File: src/rtl/ram_arb_pkg.sv
// Shared definitions for the program-RAM port arbiter: FSM states, requester ids
// and the default RAM geometry also used by the boot loader and the core.
package ram_arb_pkg;

    localparam int ADR_W_DEF = 6;
    localparam int DAT_W_DEF = 16;

    localparam logic REQ_LD = 1'b0;
    localparam logic REQ_CO = 1'b1;

    typedef enum logic [1:0] {
        ST_IDLE   = 2'd0,
        ST_ISSUE  = 2'd1,
        ST_WAIT   = 2'd2,
        ST_RETURN = 2'd3
    } arb_state_e;

endpackage

File: src/rtl/ram_arb_pick.sv
// Combinational winner selection between loader and core.
// Build option: RAM_ARB_RR_EN selects round-robin on ties, otherwise loader has fixed priority.
module ram_arb_pick
    import ram_arb_pkg::*;
(
    input  logic [1:0] i_elig,
    input  logic       i_last,
    output logic       o_winner,
    output logic       o_valid
);

`ifdef RAM_ARB_RR_EN
    // On a tie the requester that did not win last time goes first
    always_comb begin
        o_valid = |i_elig;
        if (i_elig == 2'b11) begin
            o_winner = ~i_last;
        end else if (i_elig[REQ_LD]) begin
            o_winner = REQ_LD;
        end else begin
            o_winner = REQ_CO;
        end
    end
`else
    logic w_unused;
    assign w_unused = i_last;

    // Loader always beats the core
    always_comb begin
        o_valid = |i_elig;
        if (i_elig[REQ_LD]) begin
            o_winner = REQ_LD;
        end else begin
            o_winner = REQ_CO;
        end
    end
`endif

endmodule

File: src/rtl/ram_port_arbiter.sv
// Shares the single-port program RAM between boot loader and core; all outputs registered.
// Build option: RAM_ARB_RR_EN enables round-robin tie breaking (last-winner register).
module ram_port_arbiter
    import ram_arb_pkg::*;
#(
    parameter int ADR_W  = ADR_W_DEF,
    parameter int DAT_W  = DAT_W_DEF,
    parameter int RD_LAT = 1
)
(
    input  logic             clk,
    input  logic             rst_n,
    input  logic             ce,
    input  logic             boot,
    input  logic             ld_req,
    input  logic             ld_we,
    input  logic [ADR_W-1:0] ld_adr,
    input  logic [DAT_W-1:0] ld_wdata,
    output logic             ld_gnt,
    output logic             ld_rvalid,
    output logic [DAT_W-1:0] ld_rdata,
    input  logic             co_req,
    input  logic             co_we,
    input  logic [ADR_W-1:0] co_adr,
    input  logic [DAT_W-1:0] co_wdata,
    output logic             co_gnt,
    output logic             co_rvalid,
    output logic [DAT_W-1:0] co_rdata,
    output logic             ram_enable,
    output logic             ram_rw,
    output logic [ADR_W-1:0] ram_adr,
    output logic [DAT_W-1:0] ram_in,
    input  logic [DAT_W-1:0] ram_out
);

    localparam logic [1:0] LAT = RD_LAT[1:0];

    arb_state_e       r_state, w_state_nxt;
    logic [1:0]       r_cnt;
    logic             r_we, r_id;
    logic [1:0]       r_gnt, r_rvalid;
    logic [DAT_W-1:0] r_rdata_ld, r_rdata_co;

    logic [1:0]       w_elig;
    logic             w_win, w_win_vld, w_last;
    logic             w_win_we;
    logic [ADR_W-1:0] w_win_adr;
    logic [DAT_W-1:0] w_win_wdata;

    logic             w_ram_enable, w_ram_rw;
    logic [ADR_W-1:0] w_ram_adr;
    logic [DAT_W-1:0] w_ram_in, w_rdata_ld, w_rdata_co;
    logic [1:0]       w_gnt, w_rvalid;

    assign w_elig = {co_req & ~boot, ld_req};

    ram_arb_pick u_pick (
        .i_elig   (w_elig),
        .i_last   (w_last),
        .o_winner (w_win),
        .o_valid  (w_win_vld)
    );

`ifdef RAM_ARB_RR_EN
    logic r_last;

    // Remember who went last so ties alternate
    always_ff @(posedge clk or negedge rst_n) begin
        if (!rst_n) begin
            r_last <= REQ_CO;
        end else if (ce && (r_state == ST_ISSUE)) begin
            r_last <= r_id;
        end
    end

    assign w_last = r_last;
`else
    assign w_last = REQ_CO;
`endif

    assign w_win_we    = (w_win == REQ_CO) ? co_we    : ld_we;
    assign w_win_adr   = (w_win == REQ_CO) ? co_adr   : ld_adr;
    assign w_win_wdata = (w_win == REQ_CO) ? co_wdata : ld_wdata;

    // State register plus the latched winner and read-latency counter
    always_ff @(posedge clk or negedge rst_n) begin
        if (!rst_n) begin
            r_state <= ST_IDLE;
            r_cnt   <= 2'd0;
            r_we    <= 1'b0;
            r_id    <= REQ_LD;
        end else if (ce) begin
            r_state <= w_state_nxt;
            if ((r_state == ST_IDLE) && w_win_vld) begin
                r_we <= w_win_we;
                r_id <= w_win;
            end
            if (r_state == ST_ISSUE) begin
                r_cnt <= LAT;
            end else if (r_state == ST_WAIT) begin
                r_cnt <= r_cnt - 2'd1;
            end
        end
    end

    // Next-state logic
    always_comb begin
        w_state_nxt = r_state;
        case (r_state)
            ST_IDLE:   w_state_nxt = w_win_vld ? ST_ISSUE : ST_IDLE;
            ST_ISSUE:  w_state_nxt = r_we ? ST_IDLE : ST_WAIT;
            ST_WAIT:   w_state_nxt = (r_cnt <= 2'd1) ? ST_RETURN : ST_WAIT;
            ST_RETURN: w_state_nxt = ST_IDLE;
            default:   w_state_nxt = ST_IDLE;
        endcase
    end

    // Next values of the registered outputs; command and gnt land in the ISSUE cycle
    always_comb begin
        w_ram_enable = 1'b0;
        w_ram_rw     = ram_rw;
        w_ram_adr    = ram_adr;
        w_ram_in     = ram_in;
        w_gnt        = 2'b00;
        w_rvalid     = 2'b00;
        w_rdata_ld   = r_rdata_ld;
        w_rdata_co   = r_rdata_co;
        case (r_state)
            ST_IDLE: begin
                if (w_win_vld) begin
                    w_ram_enable = 1'b1;
                    w_ram_rw     = w_win_we;
                    w_ram_adr    = w_win_adr;
                    w_ram_in     = w_win_wdata;
                    w_gnt[w_win] = 1'b1;
                end else begin
                    w_ram_enable = 1'b0;
                end
            end
            ST_WAIT: begin
                if (r_cnt <= 2'd1) begin
                    w_rvalid[r_id] = 1'b1;
                    if (r_id == REQ_CO) begin
                        w_rdata_co = ram_out;
                    end else begin
                        w_rdata_ld = ram_out;
                    end
                end else begin
                    w_rvalid = 2'b00;
                end
            end
            default: w_ram_enable = 1'b0;
        endcase
    end

    // Output registers
    always_ff @(posedge clk or negedge rst_n) begin
        if (!rst_n) begin
            ram_enable <= 1'b0;
            ram_rw     <= 1'b0;
            ram_adr    <= {ADR_W{1'b0}};
            ram_in     <= {DAT_W{1'b0}};
            r_gnt      <= 2'b00;
            r_rvalid   <= 2'b00;
            r_rdata_ld <= {DAT_W{1'b0}};
            r_rdata_co <= {DAT_W{1'b0}};
        end else if (ce) begin
            ram_enable <= w_ram_enable;
            ram_rw     <= w_ram_rw;
            ram_adr    <= w_ram_adr;
            ram_in     <= w_ram_in;
            r_gnt      <= w_gnt;
            r_rvalid   <= w_rvalid;
            r_rdata_ld <= w_rdata_ld;
            r_rdata_co <= w_rdata_co;
        end
    end

    assign ld_gnt    = r_gnt[REQ_LD];
    assign co_gnt    = r_gnt[REQ_CO];
    assign ld_rvalid = r_rvalid[REQ_LD];
    assign co_rvalid = r_rvalid[REQ_CO];
    assign ld_rdata  = r_rdata_ld;
    assign co_rdata  = r_rdata_co;

endmodule

File: config.mk
export PLATFORM = ihp-sg13g2
export DESIGN_NAME = ram_port_arbiter
export DESIGN_NICKNAME = d
export VERILOG_FILES = /design/src/rtl/ram_arb_pkg.sv /design/src/rtl/ram_arb_pick.sv /design/src/rtl/ram_port_arbiter.sv
export SDC_FILE = /design/constraint.sdc
export NUM_CORES = 1
export LEC_CHECK = 0
export ABC_CLOCK_PERIOD_IN_PS = 1200
export BUFFER_PORTS_ARGS = -buffer_cell sg13g2_buf_2
export CELL_PAD_IN_SITES_DETAIL_PLACEMENT = 1
export CELL_PAD_IN_SITES_GLOBAL_PLACEMENT = 2
export CORE_MARGIN = 30
export CORE_UTILIZATION = 30
export CTS_CLUSTER_DIAMETER = 60
export DETAILED_ROUTE_END_ITERATION = 16
export PLACE_DENSITY = 0.75
export REMOVE_ABC_BUFFERS = 1
export SETUP_SLACK_MARGIN = 0.15
export SLEW_MARGIN = 20
export SYNTH_ARGS = -nofsm -noshare
export SYNTH_HDL_FRONTEND = slang
export SYNTH_SLANG_ARGS = --single-unit
File: constraint.sdc
create_clock -name clk -period 1.2 [get_ports clk]
set_clock_uncertainty 0.15 [all_clocks]
set_input_delay 0.24 -clock clk [delete_from_list [all_inputs] [get_ports clk]]
set_output_delay 0.24 -clock clk [all_outputs]
set_load 0.05 [all_outputs]
==> flow_metrics.tcl, run 1 <==
set metrics [dict create \
    status "finished with violations" \
    failed_checks "fanout limit, setup timing" \
    arrival_ps 1270 \
    place_area_sq_mm 0.006537 \
    setup_viol 2 \
    totalWireLength_um 15840 \
    finalCriticalPeriod_ps 1225 \
    die_x_um 190.6 \
    crit_path_cell_trace "nor2b_2 -> nand3b_1 -> nor2_2 -> buf_2 -> mux2_1" \
    tightest_slew_ps 246.4 \
    overflow 0 \
    global_route.usage.metal3 0.09623 \
    antenna_found_initial 0 \
    finalSetupTns_ps -29.96 \
    die_area_sq_mm 0.03633 \
    grtUsagemetal4 0 \
    clk_pin_slew_worst_paths_ps 30 \
    synth_seq_area_share 0.6223 \
    ys_seq_elements 65 \
    cp_slowest_stage_delay_ps 190 \
    reg2reg_to "ld_rdata[13]$_DFFE_PN0P_" \
    slew_headroom 0.9017 \
    cp-start-kind "flop" \
    slew_viol_final 0 \
    synth_area_sq_mm 0.005117 \
    power_leakage_nw 564.6 \
    drc 0 \
    fin_crit_sh 1.021 \
    clk_path_buf_depth 2 \
    grt_usage 0.05623 \
    grt_pass1_wl_um 21440 \
    endpoint_kind "flop" \
    cp_data_required_time_ps 1250 \
    initial_utilization 0.3061 \
    fin_ws_ps -25.35 \
    power_density_mw_per_mm2 1383 \
    peakVddDrop_mv 16.90 \
    netlist.area_leader.share 0.6223 \
    layout-drive-gt1-share 0.5341 \
    portBuffers 127 \
    antenna_cells 0 \
    cp_slowest_cell "dfrbpq_2" \
    fmax_ghz 0.8161 \
    cts_root_buf "buf_4" \
    dp_hpwl_um 10990 \
    synth_cells 190 \
    place_congestion 0.5696 \
    syn_area_per_cell_sq_um 26.93 \
    nWellTaps 0 \
    synth.area.top_cells "dfrbpq_1, mux2_1, mux2_2" \
    cts_made_buffers 17 \
    num-nets-final 495 \
    grt_pass1_vias 2572 \
    core_sq_mm 0.01672 \
    place_ws_ps -32.71 \
    wl_per_cell_um 35.99 \
    drv_fanout 1 \
    vias 2290 \
    num_io_pins 128 \
    num_rows 34 \
    die_y_um 190.6 \
    rrSetupSlack_ps -30 \
    insertion_delay_ps 330 \
    metal2_usage 0.1324 \
    hold_path.class "input pin to async pin" \
    critPathKind "flop to flop" \
    antenna_left 0 \
    cts.sinks 65 \
    rr_startpoint "r_state[1]$_DFFE_PN0P_" \
    hold_viol 0 \
    rsz0062_at_grt "yes" \
    area_growth_pct 70.67 \
    grt_max_degree 17 \
    ff2ff_path_depth 5 \
    critPathMaxFanout 4 \
    synth_area_leader_cell "dfrbpq_1" \
    cap_violations 0 \
    ys_types 22 \
    yosysWarnings 1 \
    top_usage_layer "Metal2" \
    drt_iter0_drc 52 \
    h-tree-depth 4 \
    cts_tree "done" \
    viasPerCell 5.205 \
    final_area_sq_mm 0.008733 \
    firstDrtPassIters 4 \
]
## critical path, delay by kind of cell (launching register included)
family | cells | cell delay [ps]
flops | 1 | 190
simple gates | 3 | 450
mux | 1 | 190
buf+inv | 1 | 130
## timing repair
action                                  in CTS  in global routing
endpoints found under the setup margin     113                116
hold buffers                                17                  0
endpoints found under the hold margin       33                  0
setup buffers                                3                 46
pin swaps                                    3                  5
cloned                                       0                  0
gates resized for setup                    145                 46
## area by class of cell
class | instances | area, sq um
fill | 1003 | 7985
sequential | 65 | 3291
timing repair buffer | 229 | 3201
multi-input combinational | 109 | 1740
clock buffer | 17 | 391.9
clock inverter | 15 | 81.65
inverter | 5 | 27.22
## power by group
group,internal [W],switching (W)
clock,0.00104,0.000662
combinational,0.00285,0.00247
sequential,0.00451,0.000544
total,0.00840,0.00368
## worst max path at each step
stage / start / endpoint / slack (ps) / cells after the start
2_1_floorplan: co_req / r_we$_DFFE_PN0P_ / -620 / 3
3_3_place_gp: ce / ld_rdata[1]$_DFFE_PN0P_ / 4 / 5
3_5_place_dp: ce / ld_rdata[3]$_DFFE_PN0P_ / -30 / 5
4_1_cts: r_state[1]$_DFFE_PN0P_ / ld_rdata[3]$_DFFE_PN0P_ / -8 / 5
5_1_grt: r_state[1]$_DFFE_PN0P_ / ld_rdata[13]$_DFFE_PN0P_ / -70 / 5
6_report: r_state[1]$_DFFE_PN0P_ / ld_rdata[13]$_DFFE_PN0P_ / -30 / 5
## sequential cells by signal, indices dropped and copies added, names as in the netlist, 2 cells and up
signal	count
co_rdata	16
ld_rdata	16
r_cnt	2
r_gnt	2
r_rvalid	2
r_state	2
ram_adr	6
ram_in	16
## through the flow
stage | hold WS [ps] | std cells | util | total power (W)
CTS | 22.41 | 394 | 0.4936 | 0.01160
global route | -4.290 | 440 | 0.5224 | 0.01256
floorplan | 134.8 | 179 | - | 0.007017
finish | 29.87 | 440 | 0.5224 | 0.01208
global placement | 131.4 | 342 | 0.3910 | 0.008270
detailed placement | 135.7 | 342 | 0.3910 | 0.008313
## cells by family after synthesis
| logic type | Yosys count | synth area share |
|---|---|---|
| AO/OA/AOI/OAI | 14 | 0.02906 |
| buffers and inverters | 16 | 0.03759 |
| flip-flops | 65 | 0.6223 |
| multiplexers | 78 | 0.2791 |
| AND/OR/NAND/NOR | 17 | 0.03192 |
## synth_stat cells
cell and count:
a21o_1 5, a21oi_1 1, a22oi_1 2, buf_1 2, buf_2 3, buf_4 2, buf_8 4, dfrbpq_1 65
inv_1 5, mux2_1 71, mux2_2 7, nand2_1 5, nand2b_1 1, nand3_1 2, nand3b_1 1, nor2_2 1
nor2b_1 2, nor2b_2 1, nor3_1 2, nor3_2 1, o21ai_1 6, or2_2 1
## placed cells by master (no fill, tap or decap), drive strengths merged
cell,netlist,final
buf,11,229
mux2,78,78
dfrbpq,65,65
inv,5,20
dlygate4sd3,0,17
o21ai,6,6
a21o,5,5
nand2,5,5
nor2b,3,3
nor3,3,3
nand3,2,2
a22oi,2,2
nand3b,1,1
or2,1,1
nor2,1,1
nand2b,1,1
a21oi,1,1
## per-layer routing
metal	part of all wire	wire length (um)	vias up
Metal1	-	-	1210
Metal2	0.53	8451	1074
Metal3	0.46	7353	6
Metal4	0.0019	30	0
Metal5	0	0	-
(Power assumes the default switching activity.)
==> run 2: changes to the inputs <==
--- a/config.mk
+++ b/config.mk
@@ -11,8 +11,10 @@
 export CELL_PAD_IN_SITES_GLOBAL_PLACEMENT = 2
 export CORE_MARGIN = 30
 export CORE_UTILIZATION = 30
+export CTS_BUF_LIST = sg13g2_buf_8 sg13g2_buf_16
 export CTS_CLUSTER_DIAMETER = 60
 export DETAILED_ROUTE_END_ITERATION = 16
+export GPL_ROUTABILITY_DRIVEN = 0
 export PLACE_DENSITY = 0.75
 export REMOVE_ABC_BUFFERS = 1
 export SETUP_SLACK_MARGIN = 0.15
==> run 2 against run 1 <==
Against the previous run: the flow finishes with violations (fanout limit); critical path depth stayed put; via count is 6.6% lower; total power is 0.22% higher; highest routed layer unchanged; combinational power is 16% lower; largest cell class unchanged; count of clock-buffer cells in the layout stayed put; clock power is 68% higher; register-to-register slack better by 30 ps; hold slack better by 14 ps; sequential power is 5.0% lower.
==> flow_metrics.tcl, run 2 (same netlist as run 1, synthesis figures left out) <==
set metrics [dict create \
    status "finished with violations" \
    failed_checks "fanout limit" \
    cp_data_required_time_ps 1230 \
    wl_metal3_um 7049 \
    place_ws_ps -32.71 \
    slew_headroom 0.8999 \
    viasPerCell 5.271 \
    die_y_um 190.6 \
    antenna_cells 0 \
    arrival_ps 1220 \
    critPathMaxFanout 4 \
    power_leakage_nw 579.0 \
    clk_pin_slew_worst_paths_ps 30 \
    rr_startpoint "r_state[1]$_DFFE_PN0P_" \
    ff2ff_path_depth 5 \
    cp_slowest_stage_delay_ps 180 \
    firstDrtPassIters 4 \
    die_area_sq_mm 0.03633 \
    drv_fanout 1 \
    cap_violations 0 \
    layout_commonest_cell "buf_2" \
    tightest_slew_ps 250.9 \
    initial_utilization 0.3061 \
    peakVddDrop_mv 14.48 \
    setup_viol 0 \
    num_io_pins 128 \
    top_layer "Metal4" \
    crit_path_cell_trace "nor2b_2 -> nand3b_1 -> nor2_2 -> buf_1 -> mux2_1" \
    overflow 0 \
    grt_pass1_vias 2541 \
    whs_endpoint "r_rvalid[1]$_DFFE_PN0P_" \
    totalWireLength_um 14400 \
    final_area_sq_mm 0.008363 \
    cts.sinks 65 \
    hold_depth 3 \
    drt_iter0_drc 57 \
    grt_pass1_wl_um 20440 \
    holdWs_ps 44.33 \
    cp_top_family "simple AND/OR/NAND/NOR gates" \
    die_x_um 190.6 \
    nWellTaps 0 \
    vias 2140 \
    hold_start "ce" \
    wl_metal4_um 21 \
    fin_ws_ps 7.412 \
    clk_path_buf_depth 2 \
    antenna_found_initial 0 \
    slew_viol_final 0 \
    h-tree-depth 4 \
    rsz0062_at_grt "yes" \
    fill_cells 1019 \
    num-nets-final 461 \
    hold_viol 0 \
    final_util 0.5002 \
    cts_made_buffers 17 \
    hold_path.class "input pin to flop" \
    rrSetupSlack_ps 7 \
    cts_tree "done" \
    core_sq_mm 0.01672 \
    finalSetupTns_ps 0 \
    regArea_sq_mm 0.003190 \
    reg2reg_to "ld_rdata[13]$_DFFE_PN0P_" \
    antenna_left 0 \
    finalCriticalPeriod_ps 1193 \
    grt_max_degree 17 \
    fin_crit_sh 0.9938 \
    power_density_mw_per_mm2 1448 \
    drt-metal2-wl_um 7332 \
    fmax_ghz 0.8385 \
    cp-start-kind "flop" \
    grt_usage 0.05376 \
    num_rows 34 \
    layout_common_cells "buf_2, mux2_1, dfrbpq_1, buf_8" \
    wl_per_cell_um 35.48 \
    place_area_sq_mm 0.006537 \
    layout-drive-gt1-share 0.4433 \
    area_growth_pct 63.44 \
    insertion_delay_ps 300 \
    cp_slowest_cell "dfrbpq_2" \
    path_buf_inv 1 \
    dp_hpwl_um 10990 \
    cts_root_buf "buf_8" \
    critPathKind "flop to flop" \
    endpoint_kind "flop" \
    multi_input_area_sq_mm 0.001744 \
    portBuffers 127 \
    drc 0 \
]
## run 2: cell types whose count changed in the layout (fill, tap and decap cells not counted)
| cell | before | now |
|---|---|---|
| buf_1 | 64 | 31 |
| buf_16 | 1 | 17 |
| buf_2 | 72 | 79 |
| buf_4 | 2 | 31 |
| buf_8 | 90 | 38 |
| dfrbpq_1 | 6 | 62 |
| dfrbpq_2 | 59 | 3 |
| dlygate4sd3_1 | 17 | 16 |
| nand2_1 | 5 | 4 |
| nand2_2 | 0 | 1 |
## run 2: layout make-up
type                       count  share of cell area
clock buffer                  17             0.08961
clock inverter                15            0.009764
inverter                       5            0.003255
multi-input combinational    109              0.2085
sequential                    65              0.3814
timing repair buffer         195              0.3074
## run 2: per-layer routing
metal	up-vias	track usage
Metal1	1150	-
Metal3	6	0.09642
Metal2	984	0.1209
Metal5	-	0
Metal4	0	0
## run 2: power breakdown
part           switching (W)  internal (W)
registers           0.000455       0.00434
clock network       0.000822       0.00203
logic                0.00233       0.00213
## run 2: stage by stage
| step | total power (W) | std cells |
|---|---|---|
| finish | 0.01211 | 406 |
| CTS | 0.01142 | 393 |
| floorplan | 0.007017 | 179 |
| global placement | 0.008270 | 342 |
| detailed placement | 0.008313 | 342 |
| global route | 0.01256 | 406 |
## run 2: worst max-delay path by stage
stage,endpoint,start,cells after the start
global route,ld_rdata[11]$_DFFE_PN0P_,r_state[1]$_DFFE_PN0P_,5
CTS,ld_rdata[5]$_DFFE_PN0P_,r_state[1]$_DFFE_PN0P_,5
global placement,ld_rdata[1]$_DFFE_PN0P_,ce,5
detailed placement,ld_rdata[3]$_DFFE_PN0P_,ce,5
floorplan,r_we$_DFFE_PN0P_,co_req,3
finish,ld_rdata[13]$_DFFE_PN0P_,r_state[1]$_DFFE_PN0P_,5
## run 2: what timing repair did
item | CTS | global route
endpoints found under the hold margin | 30 | 0
endpoints found under the setup margin | 70 | 110
resized for setup | 22 | 70
setup buffers | 3 | 13
hold buffers | 16 | 0
pin swaps | 3 | 4
## run 2: worst reg2reg max path: cells and delay by family, from the launching register on
| kind | cells | stage delay (ps) |
|---|---|---|
| buffers and inverters | 1 | 140 |
| muxes | 1 | 170 |
| DFF | 1 | 180 |
| and+or+nand+nor | 3 | 430 |
